[config.mk]
export PLATFORM = ihp-sg13g2
export DESIGN_NAME = apu_noise_div_ctrl
export DESIGN_NICKNAME = d
export VERILOG_FILES = /design/src/rtl/apu_noise_div_ctrl.sv
export SDC_FILE = /design/constraint.sdc
export NUM_CORES = 1
export LEC_CHECK = 0
export BUFFER_PORTS_ARGS = -buffer_cell sg13g2_buf_2
export CAP_MARGIN = 20
export CORE_MARGIN = 18
export CORE_UTILIZATION = 50
export CTS_BUF_LIST = sg13g2_buf_8
export CTS_CLUSTER_SIZE = 4
export DETAILED_ROUTE_END_ITERATION = 8
export PLACE_DENSITY = 0.89
export SETUP_SLACK_MARGIN = 0.02
export SYNTH_ARGS = -nofsm -noshare
export SYNTH_HDL_FRONTEND = slang
export SYNTH_SLANG_ARGS = --single-unit
[constraint.sdc]
create_clock -name CLK -period 1.4 [get_ports CLK]
set_input_delay 0.42 -clock CLK [delete_from_list [all_inputs] [get_ports CLK]]
set_output_delay 0.42 -clock CLK [all_outputs]
set_load 0.02 [all_outputs]
[src/rtl/apu_noise_div_ctrl.sv]
// Noise channel period divider with a 15-bit LFSR.
// Ports: CLK/rst, en strobe, run enable, register write (wr, wr_period, wr_mode); tick, rnd, lfsr, cnt.
module apu_noise_div_ctrl #(
  parameter bit RELOAD_ON_WRITE = 1'b0
) (
  input  logic        CLK,
  input  logic        rst,
  input  logic        en,
  input  logic        run,
  input  logic        wr,
  input  logic [3:0]  wr_period,
  input  logic        wr_mode,
  output logic        tick,
  output logic        rnd,
  output logic [14:0] lfsr,
  output logic [10:0] cnt
);

  typedef enum logic {
    ST_STOP,
    ST_RUN
  } state_t;

  state_t      state_q, state_d;
  logic [3:0]  period_q, period_d;
  logic        mode_q, mode_d;
  logic [10:0] cnt_d;
  logic [14:0] lfsr_d;
  logic        tick_d;
  logic        wrap;
  logic        fb;

  function automatic logic [10:0] reload(input logic [3:0] idx);
    logic [10:0] r;
    case (idx)
      4'd0:    r = 11'd1;
      4'd1:    r = 11'd3;
      4'd2:    r = 11'd7;
      4'd3:    r = 11'd15;
      4'd4:    r = 11'd31;
      4'd5:    r = 11'd47;
      4'd6:    r = 11'd63;
      4'd7:    r = 11'd79;
      4'd8:    r = 11'd100;
      4'd9:    r = 11'd126;
      4'd10:   r = 11'd189;
      4'd11:   r = 11'd253;
      4'd12:   r = 11'd380;
      4'd13:   r = 11'd507;
      4'd14:   r = 11'd1016;
      default: r = 11'd2033;
    endcase
    return r;
  endfunction

  assign rnd  = lfsr[0];
  assign wrap = en && (cnt == 11'd0);
  // The step always uses the mode in force before any coincident write.
  assign fb   = lfsr[0] ^ (mode_q ? lfsr[6] : lfsr[1]);

  always_comb begin
    state_d  = state_q;
    period_d = wr ? wr_period : period_q;
    mode_d   = wr ? wr_mode : mode_q;
    cnt_d    = cnt;
    lfsr_d   = lfsr;
    tick_d   = 1'b0;
    case (state_q)
      ST_STOP: begin
        cnt_d = reload(period_d);
        if (run) state_d = ST_RUN;
      end
      default: begin
        if (!run) begin
          // Stopping takes priority over a simultaneous wrap.
          state_d = ST_STOP;
          cnt_d   = reload(period_d);
        end else if (wrap) begin
          cnt_d  = reload(period_d);
          lfsr_d = {fb, lfsr[14:1]};
          tick_d = 1'b1;
        end else if (wr && RELOAD_ON_WRITE) begin
          cnt_d = reload(wr_period);
        end else if (en) begin
          cnt_d = cnt - 11'd1;
        end
      end
    endcase
  end

  always_ff @(posedge CLK or posedge rst) begin
    if (rst) begin
      state_q  <= ST_STOP;
      period_q <= 4'd0;
      mode_q   <= 1'b0;
      cnt      <= 11'd1;
      lfsr     <= 15'h0001;
      tick     <= 1'b0;
    end else begin
      state_q  <= state_d;
      period_q <= period_d;
      mode_q   <= mode_d;
      cnt      <= cnt_d;
      lfsr     <= lfsr_d;
      tick     <= tick_d;
    end
  end

endmodule

# Yosys cells after proc, flatten, opt, wreduce, memory -nomap -nowiden
# Memories as Yosys holds them, arrays and structs flattened.
# Index checks and enable logic that the tools add are counted.
# Widths: inputs -> output; s select.
# totals
ff_bits	33
latchBits	0
ram_bits	0
romBits	528
out_inout_bits	28
elab_cells	25
memories	3
# op_classes
n_addsub	1
multipliers	0
div_mod_pow	0
n_lt_le_gt_ge	0
eq_ne	1
n_shift	0
n_mux	10
bitwise_logic	1
reduce_logical	3
# memory_table
name	words	width	rd	rd_clocked_by_memory_dff	wr	line_no	text
(no name shown)	16	11	1	0	0	35	case (idx)
(no name shown)	16	11	1	0	0	35	
(no name shown)	16	11	1	0	0	35	
# ops
op	n
$mux 11	4
$logic_not 11->1	1
$sub 11x1->11 const B	1
$mux 1	5
$mux 4	1
$ne 4x3->1 const B	1
$reduce_and 3->1	1
$logic_and 1x1->1	1
$xor 1x1->1	1

# Longest topological paths before layout
# Gate-level depths: netlist of the first run.
# logic_depth
ltp_word	5
depth_mapped	7
depth_no_buf	5

# Worst setup path before layout of the first run
# OpenSTA, ideal clock, no wires.
# synth_path
path_type	input port to flip-flop
startpoint	in en
endpoint	reg lfsr[5]
setup_time_ns	0.122
t_arrival_ns	1.282
required_ns	1.278
slack_ns	-0.004
cell_stages	6
n_path_buf	3
path_cell_list	buf_2 nand4_1 nor3_1 buf_2 buf_4 mux2_1
# synth_between
elab_chain_cells	2
# synth_lines
item	line_no	text
start: declaration	8	input logic en,
$logic_and 1x1->1	57	assign wrap = en && (cnt == 11'd0);
$reduce_and 3->1 (no source line)	-	
end signal: assignment	104	lfsr <= lfsr_d;
end: declaration	15	output logic [14:0] lfsr,
# No other way between the ends.
# A chain may end at the register's enable or synchronous reset.

# Worst setup path in the final report of the first run
# layout_path
startpoint	reg cnt[7]
endpoint	reg lfsr[11]
# layout_between
elab_chain_cells	3
# layout_lines
item	line_no	text
start: declaration	16	output logic [10:0] cnt
start signal: assignment	103	cnt <= cnt_d;
$logic_not 11->1	57	
$logic_and 1x1->1	57	
$reduce_and 3->1 (no source line)	-	
# No other way between the ends.

==> metrics.md, run 1 <==
| Metric | Value |
|---|---|
| Initial Util | between 50 and 60% |
| Chip height | between 100 and 150 um |
| Area grow syn2layout | 21.94% |
| Worst setup EP type | register |
| Yosys warning count | 1 |
| Register area | 0.001617 mm^2 |
| Register area share after synthesis | between 50% and 60% |
| Crit-path max FO | 6 |
| Cell Pwr Density | approximately 650 mW/mm^2 |
| Hold_ws | about 310 ps |
| GRT overflow | 0 |
| Leak | 161.0 nW |
| Post-route cell area | 0.003681 mm^2 |
| Ant. Diodes | 0 |
| Reg2Reg Depth | 5 |
| Via density | between 5 and 6 |
| Antenna Violating Nets Remaining | 0 |
| Crit Path Class | reg2reg |
| Vias in the first global route | between 1,000 and 1,500 |
| Distinct cells, synth | 29 |
| Row Count | 20 |
| Initial antenna violation count | 0 |
| First-pass GRT wire length | 8582 um |
| Final setup viols | 0 |
| Routed WL | between 5000 and 6000 um |
| Clk buf depth | 2 |
| Gr usage total | under 10% |
| Worst EP arrival | about 1400 ps |
| Max-fanout violation count | 0 |
| Initial DRC Count | 58 |
| Post_cts resized | 0 |
| Main synth FF type | dfrbpq_1 |
| Setup total negative slack | 0 ps |
| Reg2Reg Launch Point | cnt[7]$_DFFE_PP0P_ |
| Final Max Slew Viols | 0 |
| Hold Startpoint | lfsr[0]$_DFFE_PP1P_ |
| Top-count cell post-synth | dfrbpq_1 |
| Largest area contributor in the netlist | dfrbpq_1 |
| Top cells by count, synth | 33 x dfrbpq_1, 22 x mux2_1, 10 x nor2_1 |
| # fillers | between 200 and 300 |
| Setup crit start kind | register |
| Routed wire length per instance | between 20 and 25 um |
| Top cells by area, synth | dfrbpq_1 54%, mux2_1 13%, a21o_1 2.9%, nand3_1 2.7%, o21ai_1 2.7% |
| Die X | ~110 um |
| Fin nets | roughly 230 |
| H-tree Lvls | 3 |
| Worst hold endpoint | lfsr[0]$_DFFE_PP1P_ |
| Max Freq | 758.9 MHz |
| Status | completed |
| Max_cap viols | 0 |
| CTS Root Buffer Type | buf_8 |
| Hold Crit Class | reg2reg |
| Hold-fix buffers, CTS | 0 |
| Final hold vios | 0 |
| Fin crit period | between 1000 and 1500 ps |
| Flop-to-flop setup slack | around 80 ps |
| Cell Area, Synth | between 0.003 and 0.004 mm^2 |
| # port buffers | 37 |
| Slew @ Worst Pin | between 200 and 250 ps |
| Core Footprint | just under 0.006 mm^2 |
| TAP cells | 0 |
| Dpl cell area | roughly 0.0034 mm^2 |
| Area of the multi-input gates | 0.001234 mm^2 |
| CTS tree | done |
| Via count | around 1,300 |
| Cells on Worst Hold Path | 2 |
| Reg2reg end | lfsr[11]$_DFFE_PP0P_ |
| Clk slew on worst S/H paths | 30 ps |
| Final GP Congestion | 0.4723 |
| Post-detail-place hpwl | 4156 um |
| Residual DRC | 0 |
| Clock sinks | 33 |
| Die ar. | approximately 0.013 mm^2 |
| Top cell type's share of synthesized area | about 54% |
| Post-Syn Instances | between 150 and 200 |
| Max_slew headroom | 90.31% |
| Syn nets | 170 |
| Mapped Avg Cell Area | ~19 um^2 |
| # Post-CTS Setup Buffers | 0 |
| Drt first pass iters | 4 |
| PnR Total Power | roughly 2.4 mW |
| Clock latency on the worst-skew pair | approximately 170 ps |
| Clk_skew | 5.548 ps |
| Total CTS buffers | 9 |
| Worst EP required | 1450 ps |
| Period utilisation layout | around 94% |
| Max VDD drop | roughly 3.7 mV |
| Yosys reg bits | 33 |
| Largest net degree at the start of global routing | 9 |
| RSZ-0062 raised after global routing | yes |
| I/O pin count | 38 |
| Share of post-route cells with drive strength above 1 | about a quarter |
==> worst max-delay path: stages, from the launching register on <==
cell and delay (ps):
dfrbpq_1 200, nor4_1 180, nand4_1 210, nor3_1 240, buf_2 190, mux2_1 170
==> placed cells by master (no fill, tap or decap) <==
master	n
or2_1	2
nor2_1	10
xor2_1	1
and3_1	1
mux2_1	22
dfrbpq_1	33
nand4_1	2
xnor2_1	1
and2_1	3
nand2_1	9
or3_2	1
buf_1	20
nor3_2	1
o21ai_1	9
buf_8	10
nand3_1	9
a21o_1	7
buf_2	40
nand2b_1	6
a21oi_1	7
nand3b_1	1
a221oi_1	2
a22oi_1	6
nor4_1	2
nor2b_2	1
nor2b_1	2
inv_1	16
nor3_1	3
==> layout make-up <==
class / instances / share of cell area (%)
Sequential cell: 33 / 43.91
Multi-Input combinational cell: 108 / 33.51
Timing Repair Buffer: 61 / 14.44
Clock buffer: 9 / 5.766
Inverter: 9 / 1.331
Clock inverter: 7 / 1.035
==> metal layers <==
layer	GRT usage, %	wire length [um]	vias to the layer above
Metal5	0	0	-
Metal4	0	119	0
Metal3	10.02	2481	24
Metal2	14.87	2625	602
Metal1	-	-	713
==> stage by stage <==
| step | util, % | std cells | setup WS (ps) |
|---|---|---|---|
| 3_3_place_gp | 58.73 | 211 | 61.57 |
| 6_report | 63.01 | 227 | 82.31 |
| 4_1_cts | 63.01 | 227 | 64.42 |
| 5_1_grt | 63.01 | 227 | -3.423 |
| 2_1_floorplan | - | 160 | 31.56 |
| 3_5_place_dp | 58.73 | 211 | 31.01 |
==> power breakdown <==
| part | internal (mW) | switching [mW] |
|---|---|---|
| Combinational | 0.115 | 0.154 |
| Clock | 0.486 | 0.274 |
| Sequential | 1.34 | 0.0286 |
==> worst max path at each step <==
| stage | startpoint | to | slack, ps | depth (start not counted) |
|---|---|---|---|---|
| after floorplan | en | cnt[5]$_DFFE_PP0P_ | 30 | 6 |
| after global placement | wr | cnt[7]$_DFFE_PP0P_ | 60 | 6 |
| after detailed placement | en | lfsr[10]$_DFFE_PP0P_ | 30 | 5 |
| after CTS | cnt[7]$_DFFE_PP0P_ | lfsr[11]$_DFFE_PP0P_ | 60 | 5 |
| after global routing | cnt[7]$_DFFE_PP0P_ | lfsr[11]$_DFFE_PP0P_ | -3 | 5 |
| final | cnt[7]$_DFFE_PP0P_ | lfsr[11]$_DFFE_PP0P_ | 80 | 5 |
==> flip-flops by register name, summed over array words and instances (netlist names) <==
signal / count
state_q: 1
mode_q: 1
tick: 1
period_q: 4
cnt: 11
lfsr: 15
==> logic make-up after synthesis <==
| group | share of synthesized area [%] |
|---|---|
| AO/OA/AOI/OAI | 10.87 |
| XOR/XNOR | 0.9616 |
| AND/OR/NAND/NOR | 15.81 |
| multiplexers | 13.22 |
| buffers and inverters | 5.589 |
| flip-flops | 53.55 |
(Power assumes the default switching activity.)
==> run 2, diff against run 1 <==
--- a/config.mk
+++ b/config.mk
@@ -7,12 +7,14 @@
 export LEC_CHECK = 0
 export BUFFER_PORTS_ARGS = -buffer_cell sg13g2_buf_2
 export CAP_MARGIN = 20
+export CELL_PAD_IN_SITES_DETAIL_PLACEMENT = 1
+export CELL_PAD_IN_SITES_GLOBAL_PLACEMENT = 1
 export CORE_MARGIN = 18
-export CORE_UTILIZATION = 50
+export CORE_UTILIZATION = 41
 export CTS_BUF_LIST = sg13g2_buf_8
 export CTS_CLUSTER_SIZE = 4
 export DETAILED_ROUTE_END_ITERATION = 8
-export PLACE_DENSITY = 0.89
+export PLACE_DENSITY = 0.9
 export SETUP_SLACK_MARGIN = 0.02
 export SYNTH_ARGS = -nofsm -noshare
 export SYNTH_HDL_FRONTEND = slang
==> run 2 against run 1 <==
Against the previous run: core utilization is 8.8 points lower; fmax is 0.72% higher; clock skew is 2.6 ps lower; critical path depth is 3 higher; first-iteration DRC count is 6.9% higher; die area is 15% higher; global-route usage is 0.23 points higher; critical endpoint is now lfsr[13]$_DFFE_PP0P_.
==> metrics.md, run 2 (same netlist as run 1, synthesis figures left out) <==
| Metric | Value |
|---|---|
| Clock sinks | 33 (unchanged) |
| RSZ-0062 raised after global routing | no (was yes) |
| Worst setup EP type | register (unchanged) |
| Total CTS buffers | 9 (unchanged) |
| Leak | 203.0 nW (was 161.0 nW) |
| CTS Root Buffer Type | buf_8 (unchanged) |
| Largest net degree at the start of global routing | 9 (unchanged) |
| Crit path capture | lfsr[13]$_DFFE_PP0P_ (was lfsr[11]$_DFFE_PP0P_) |
| Max incr delay on CP | 190 ps (was 240 ps) |
| Status | completed (unchanged) |
| Max_cap viols | 0 (unchanged) |
| Gr usage total | 6.313% (was 6.084%) |
| Row Count | 22 (was 20) |
| Vias in the first global route | 1,501 (was 1,408) |
| Via count | 1,405 (was 1,339) |
| Max reg flops | 15 (unchanged) |
| CP cell instances | nor4_2 -> nand4_1 -> buf_2 -> buf_1 -> nor3_1 -> buf_4 -> buf_1 -> mux2_1 (was nor4_1 -> nand4_1 -> nor3_1 -> buf_2 -> mux2_1) |
| Antenna Violating Nets Remaining | 0 (unchanged) |
| Critical Path Source | cnt[6]$_DFFE_PP0P_ (was cnt[7]$_DFFE_PP0P_) |
| Slew @ Worst Pin | 255.5 ps (was 242.9 ps) |
| Max_slew headroom | 89.81% (was 90.31%) |
| Worst setup margin | 91.77 ps (was 82.31 ps) |
| Clk slew on worst S/H paths | 30 ps (about the same) |
| Share of post-route cells with drive strength above 1 | 24.18% (was 23.35%) |
| CP max-delay cell | dfrbpq_1 (was nor3_1) |
| Hold_ws | 323.5 ps (was 308.7 ps) |
| Post-detail-place hpwl | 5063 um (was 4156 um) |
| PnR Total Power | 2.428 mW (was 2.399 mW) |
| Flop-to-flop setup slack | 90 ps (was 80 ps) |
| Worst EP required | 1450 ps (about the same) |
| Chip height | 121.8 um (was 113.7 um) |
| Most common cell after layout, fill and taps aside | buf_2 (unchanged) |
| Die X | 121.8 um (was 113.7 um) |
| Max VDD drop | 5.661 mV (was 3.750 mV) |
| Clk buf depth | 2 (unchanged) |
| Routed WL | 6525 um (was 5226 um) |
| Residual DRC | 0 (unchanged) |
| CP Depth | 8 (was 5) |
| Crit Path Class | reg2reg (unchanged) |
| Reg2Reg Depth | 8 (was 5) |
| Core Footprint | 0.007105 mm^2 (was 0.005842 mm^2) |
| Final setup viols | 0 (unchanged) |
| Crit-path max FO | 5 (was 6) |
| Final GP Congestion | 0.4919 (was 0.4723) |
| Cell mode on critical path | buf_1 |
| Drt first pass iters | 4 (unchanged) |
| Initial DRC Count | 62 (was 58) |
| CTS tree | done (unchanged) |
| Worst EP arrival | 1360 ps (was 1370 ps) |
| TAP cells | 0 (unchanged) |
| Initial antenna violation count | 0 (unchanged) |
| # port buffers | 37 (unchanged) |
| Most flop-heavy register | lfsr (unchanged) |
| Fin crit period | 1308 ps (was 1318 ps) |
| Area grow syn2layout | 27.52% (was 21.94%) |
| Max-fanout violation count | 0 (unchanged) |
| Initial Util | 42.49% (was 51.68%) |
| Final Max Slew Viols | 0 (unchanged) |
| Cell Pwr Density | 630.6 mW/mm^2 (was 651.6 mW/mm^2) |
| Clock latency on the worst-skew pair | 170 ps (about the same) |
| I/O pin count | 38 (unchanged) |
| First-pass GRT wire length | 10,080 um (was 8582 um) |
| GRT overflow | 0 (unchanged) |
| Final hold vios | 0 (unchanged) |
| Hold Crit Class | reg2reg (unchanged) |
| Reg2reg end | lfsr[13]$_DFFE_PP0P_ (was lfsr[11]$_DFFE_PP0P_) |
| Clk_skew | 2.989 ps (was 5.548 ps) |
| Setup WS pre-CTS | -27.27 ps (was 31.01 ps) |
| Via density | 5.758 (was 5.899) |
| Most frequent cells in the layout | 42 x buf_2, 33 x dfrbpq_1, 32 x buf_1, 22 x mux2_1, 16 x inv_1 (was 40 x buf_2, 33 x dfrbpq_1, 22 x mux2_1, 20 x buf_1, 16 x inv_1) |
| H-tree Lvls | 3 (unchanged) |
| Largest delay contributor family on the critical path | buffers and inverters (was simple AND/OR/NAND/NOR gates) |
| Fin util | 54.19% (was 63.01%) |
| Setup crit start kind | register (unchanged) |
| Die ar. | 0.01484 mm^2 (was 0.01293 mm^2) |
| Max Freq | 764.4 MHz (was 758.9 MHz) |
| Fin nets | 249 (was 232) |
| CP bufs+invs | 4 (was 1) |
| Period utilisation layout | 93.45% (was 94.12%) |
| Routed wire length per instance | 26.74 um (was 23.02 um) |
| Largest registers | lfsr (15), cnt (11), period_q (4) (unchanged) |
| Reg2Reg Launch Point | cnt[6]$_DFFE_PP0P_ (was cnt[7]$_DFFE_PP0P_) |
| Ant. Diodes | 0 (unchanged) |
[run 2: cell count changes in the layout (fill, tap and decap cells not counted), sizes merged]
cell	change
buf	+17
[run 2: layout make-up]
| class | instances | area, um^2 |
|---|---|---|
| fillers | 495 | 3255 |
| flip-flops and latches | 33 | 1617 |
| multi-input cells | 108 | 1245 |
| repair buffers | 78 | 689.5 |
| clock buffers | 9 | 212.3 |
| inverters | 9 | 48.99 |
| clock inverters | 7 | 38.10 |
[run 2: power breakdown]
part | total (mW) | internal (mW) | switching, mW
registers | 1.37 | 1.34 | 0.0307
clock network | 0.761 | 0.486 | 0.275
logic | 0.295 | 0.126 | 0.169
total | 2.43 | 1.95 | 0.475
[run 2: tightest hold or removal path, delay by kind of cell, from the launching register on]
kind | cells | cell delay (ps)
DFF | 1 | 170
AOI/OAI and AO/OA | 1 | 40
and+or+nand+nor | 1 | 70
[run 2: worst min-delay path by stage]
stage	from	to	slack, ps	cells past startpoint
after floorplan	lfsr[0]$_DFFE_PP1P_	lfsr[0]$_DFFE_PP1P_	280	2
after global placement	lfsr[0]$_DFFE_PP1P_	lfsr[0]$_DFFE_PP1P_	290	2
after detailed placement	lfsr[0]$_DFFE_PP1P_	lfsr[0]$_DFFE_PP1P_	320	2
after CTS	lfsr[0]$_DFFE_PP1P_	lfsr[0]$_DFFE_PP1P_	330	2
after global routing	run	state_q$_DFF_PP0_	340	1
final	lfsr[0]$_DFFE_PP1P_	lfsr[0]$_DFFE_PP1P_	320	2
[run 2: metal layers]
layer	wire [um]	GRT usage, %	vias up
Metal1	-	-	751
Metal2	3708	16.50	630
Metal3	2637	9.370	24
Metal4	178	0.2572	0
Metal5	0	0	-
[run 2: what timing repair did]
action	4_1_cts	5_1_grt
gates resized for setup	1	3
setup endpoints to repair	6	23
setup buffers	1	5
hold buffers	0	0
pin swaps	1	5
[run 2: stage by stage]
step                      TNS, ps  instances  instance area [um^2]
after global routing            0        244                  3850
final                           0        244                  3850
after CTS                       0        239                  3794
after floorplan                 0        160                  3034
after global placement          0        222                  3531
after detailed placement   -39.98        222                  3531
==> run 3, diff against run 2 <==
--- a/config.mk
+++ b/config.mk
@@ -5,17 +5,19 @@
 export SDC_FILE = /design/constraint.sdc
 export NUM_CORES = 1
 export LEC_CHECK = 0
+export ABC_AREA = 1
 export BUFFER_PORTS_ARGS = -buffer_cell sg13g2_buf_2
 export CAP_MARGIN = 20
 export CELL_PAD_IN_SITES_DETAIL_PLACEMENT = 1
 export CELL_PAD_IN_SITES_GLOBAL_PLACEMENT = 1
 export CORE_MARGIN = 18
-export CORE_UTILIZATION = 41
+export CORE_UTILIZATION = 40
 export CTS_BUF_LIST = sg13g2_buf_8
 export CTS_CLUSTER_SIZE = 4
 export DETAILED_ROUTE_END_ITERATION = 8
 export PLACE_DENSITY = 0.9
 export SETUP_SLACK_MARGIN = 0.02
+export SLEW_MARGIN = 20
 export SYNTH_ARGS = -nofsm -noshare
 export SYNTH_HDL_FRONTEND = slang
 export SYNTH_SLANG_ARGS = --single-unit
==> run 3 against run 2 <==
Against the previous run: register-to-register slack got worse by 60 ps; final area up 2.3%; clock power fell by 0.7%; count of clock-buffer cells in the layout is the same; largest power group unchanged; non-clock buffer count decreased by 9.
==> metrics.md, run 3 <==
| Metric | Value |
|---|---|
| Status | completed (unchanged) |
| Max_cap viols | 0 (unchanged) |
| Clk_skew | 3.227 ps (was 2.989 ps) |
| Crit-path max FO | 4 (was 5) |
| Area grow syn2layout | 27.26% (was 27.52%) |
| Clock latency on the worst-skew pair | 170 ps (about the same) |
| Hold-fix buffers, CTS | 0 (unchanged) |
| Routed wire length per instance | 23.76 um (was 26.74 um) |
| Final hold vios | 0 (unchanged) |
| Max incr delay on CP | 190 ps (about the same) |
| Routed WL | 6369 um (was 6525 um) |
| Period utilisation layout | 97.59% (was 93.45%) |
| Die ar. | 0.01537 mm^2 (was 0.01484 mm^2) |
| Most flop-heavy register | lfsr (unchanged) |
| Largest registers | lfsr (15), cnt (11), period_q (4) (unchanged) |
| Vias in the first global route | 1,591 (was 1,501) |
| Top cells by count, synth | 33 x dfrbpq_1, 27 x nand2_1, 21 x nor2_1 (was 33 x dfrbpq_1, 22 x mux2_1, 10 x nor2_1) |
| Share of post-route cells with drive strength above 1 | 26.87% (was 24.18%) |
| Cell Area, Synth | 0.003095 mm^2 (was 0.003019 mm^2) |
| Max reg flops | 15 (unchanged) |
| Via count | 1,487 (was 1,405) |
| Final Max Slew Viols | 0 (unchanged) |
| Initial DRC Count | 53 (was 62) |
| Clock sinks | 33 (unchanged) |
| DR WL Metal3 | 2653 um (was 2637 um) |
| Yosys warning count | 1 (unchanged) |
| Mapped Avg Cell Area | 16.38 um^2 (was 18.87 um^2) |
| Metal4 WL | 115 um (was 178 um) |
| RSZ-0062 raised after global routing | yes (was no) |
| Register area share after synthesis | 52.23% (was 53.55%) |
| Max_slew headroom | 89.23% (was 89.81%) |
| First-pass GRT wire length | 9849 um (was 10,080 um) |
| Hold Crit Class | reg2reg (unchanged) |
| Most frequent cells in the layout | 38 x buf_2, 32 x dfrbpq_1, 26 x buf_1, 24 x inv_1 (was 42 x buf_2, 33 x dfrbpq_1, 32 x buf_1, 22 x mux2_1, 16 x inv_1) |
| Cells on Worst Hold Path | 2 (unchanged) |
| CP cell instances | inv_4 -> nor3_2 -> nand4_1 -> nor3_2 -> nand3_1 -> nor2_2 -> buf_8 -> buf_8 -> mux2_1 (was nor4_2 -> nand4_1 -> buf_2 -> buf_1 -> nor3_1 -> buf_4 -> buf_1 -> mux2_1) |
| Main synth FF type | dfrbpq_1 (unchanged) |
| I/O pin count | 38 (unchanged) |
| Metal2 wire length | 3600 um (was 3708 um) |
| Final GP Congestion | 0.5115 (was 0.4919) |
| Area of the multi-input gates | 0.001283 mm^2 (was 0.001245 mm^2) |
| Cell Pwr Density | 620.7 mW/mm^2 (was 630.6 mW/mm^2) |
| Crit Path Class | reg2reg (unchanged) |
| Initial antenna violation count | 0 (unchanged) |
| Reg2Reg Depth | 9 (was 8) |
| Chip height | 124.0 um (was 121.8 um) |
| CP bufs+invs | 3 (was 4) |
| Clk buf depth | 2 (unchanged) |
| CTS Root Buffer Type | buf_8 (unchanged) |
| Antenna Violating Nets Remaining | 0 (unchanged) |
| Fin nets | 273 (was 249) |
| Setup crit start kind | register (unchanged) |
| CTS tree | done (unchanged) |
| Ant. Diodes | 0 (unchanged) |
| Total CTS buffers | 9 (unchanged) |
| Leak | 225.0 nW (was 203.0 nW) |
| Clk slew on worst S/H paths | 30 ps (about the same) |
| Max-fanout violation count | 0 (unchanged) |
| Final setup viols | 0 (unchanged) |
| TAP cells | 0 (unchanged) |
| Gr usage total | 5.735% (was 6.313%) |
| Largest area contributor in the netlist | dfrbpq_1 (unchanged) |
| Drt first pass iters | 4 (unchanged) |
| Register area | 0.001618 mm^2 (was 0.001617 mm^2) |
| Post-Syn Instances | 189 (was 160) |
| Syn nets | 199 (was 170) |
| Worst setup EP type | register (unchanged) |
| Fin crit period | 1366 ps (was 1308 ps) |
| H-tree Lvls | 3 (unchanged) |
| Largest net degree at the start of global routing | 9 (unchanged) |
| Largest delay contributor family on the critical path | simple AND/OR/NAND/NOR gates (was buffers and inverters) |
| Max VDD drop | 4.555 mV (was 5.661 mV) |
| Final Non-Filler Cells | 268 (was 244) |
| Via density | 5.549 (was 5.758) |
| Most common cell after layout, fill and taps aside | buf_2 (unchanged) |
| Yosys reg bits | 33 (unchanged) |
| Max Freq | 731.9 MHz (was 764.4 MHz) |
| Worst EP required | 1450 ps (about the same) |
| # fillers | 534 (was 495) |
| Row Count | 23 (was 22) |
| GRT overflow | 0 (unchanged) |
| Post-detail-place hpwl | 4847 um (was 5063 um) |
| CP Depth | 9 (was 8) |
| Worst EP arrival | 1410 ps (was 1360 ps) |
| Residual DRC | 0 (unchanged) |
| Distinct cells, synth | 23 (was 29) |
| Core Footprint | 0.007595 mm^2 (was 0.007105 mm^2) |
| Top cells by area, synth | dfrbpq_1 52%, mux2_1 7.0%, nand2_1 6.3%, nor2_1 4.9%, o21ai_1 4.4% (was dfrbpq_1 54%, mux2_1 13%, a21o_1 2.9%, nand3_1 2.7%, o21ai_1 2.7%) |
| # port buffers | 37 (unchanged) |
| CP max-delay cell | dfrbpq_2 (was dfrbpq_1) |
| Top cell type's share of synthesized area | 52.23% (was 53.55%) |
| Post-placement cell count | 245 (was 222) |
| Die X | 124.0 um (was 121.8 um) |
| Top-count cell post-synth | dfrbpq_1 (unchanged) |
| Setup total negative slack | 0 ps (unchanged) |
| Slew @ Worst Pin | 270.1 ps (was 255.5 ps) |
| Initial Util | 40.75% (was 42.49%) |
run 3: changes by cell type after synthesis, moves of 7 or more:
cell / change
nand2_1: +18
inv_1: +9
nor2_1: +11
mux2_1: -10
a21o_1: -7
run 3: logic make-up after synthesis:
| family | count (synthesis) | synth area share (%) |
|---|---|---|
| simple gates | 80 | 21.45 |
| mux | 12 | 7.034 |
| xor+xnor | 7 | 3.283 |
| buf+inv | 28 | 7.444 |
| flops | 33 | 52.23 |
| compound gates | 29 | 8.557 |
run 3: power breakdown:
group	internal [mW]	total (mW)	switching (mW)
combinational	0.127	0.324	0.197
sequential	1.33	1.37	0.0313
clock	0.486	0.756	0.270
total	1.95	2.45	0.498
run 3: layer usage:
layer,share of wire [%],up-vias,global-route usage [%]
Metal1,-,791,-
Metal2,57,677,14.39
Metal3,42,19,8.829
Metal4,1.8,0,0.4878
Metal5,0,-,0
run 3: final cells by class:
cell class / count / share of cell area, %
clock buffers: 9 / 5.389
clock inverters: 7 / 0.9673
inverters: 22 / 3.455
multi-input cells: 128 / 32.57
flip-flops and latches: 33 / 41.09
repair buffers: 69 / 16.54
run 3: metrics by stage:
stage / hold WS, ps / power (mW) / instance area (um^2) / setup WS, ps / util, %
CTS: 307.9 / 2.445 / 3785 / 12.93 / 49.83
global placement: 298.3 / 1.668 / 3533 / 11.42 / 46.51
global route: 337.5 / 2.542 / 3939 / -34.96 / 51.86
finish: 315.4 / 2.445 / 3939 / 33.67 / 51.86
detailed placement: 300.6 / 1.680 / 3533 / -44.49 / 46.51
floorplan: 310.9 / 1.561 / 3095 / 44.50 / -
run 3: worst register-to-register path, stage delays in order (launching register included):
cell      delay, ps
dfrbpq_2        190
inv_4            30
nor3_2           80
nand4_1         160
nor3_2          140
nand3_1         160
nor2_2          150
buf_8           110
buf_8            70
mux2_1          160
run 3: what timing repair did:
action,4_1_cts,5_1_grt
gates resized for setup,1,17
setup buffers,0,7
pin swaps,1,6
setup endpoints to repair,4,23
run 3: path summary, 6_finish.rpt:
path | from | endpoint | slack (ps)
max | cnt[0]$_DFFE_PP1P_ | lfsr[3]$_DFFE_PP0P_ | 30
min reg2reg | lfsr[14]$_DFFE_PP0P_ | lfsr[13]$_DFFE_PP0P_ | 320
max in group asynchronous | rst | mode_q$_DFFE_PP0P_ | 490
min | lfsr[14]$_DFFE_PP0P_ | lfsr[13]$_DFFE_PP0P_ | 320
max reg2reg | cnt[0]$_DFFE_PP1P_ | lfsr[3]$_DFFE_PP0P_ | 30
min in group asynchronous | rst | cnt[7]$_DFFE_PP0P_ | 570
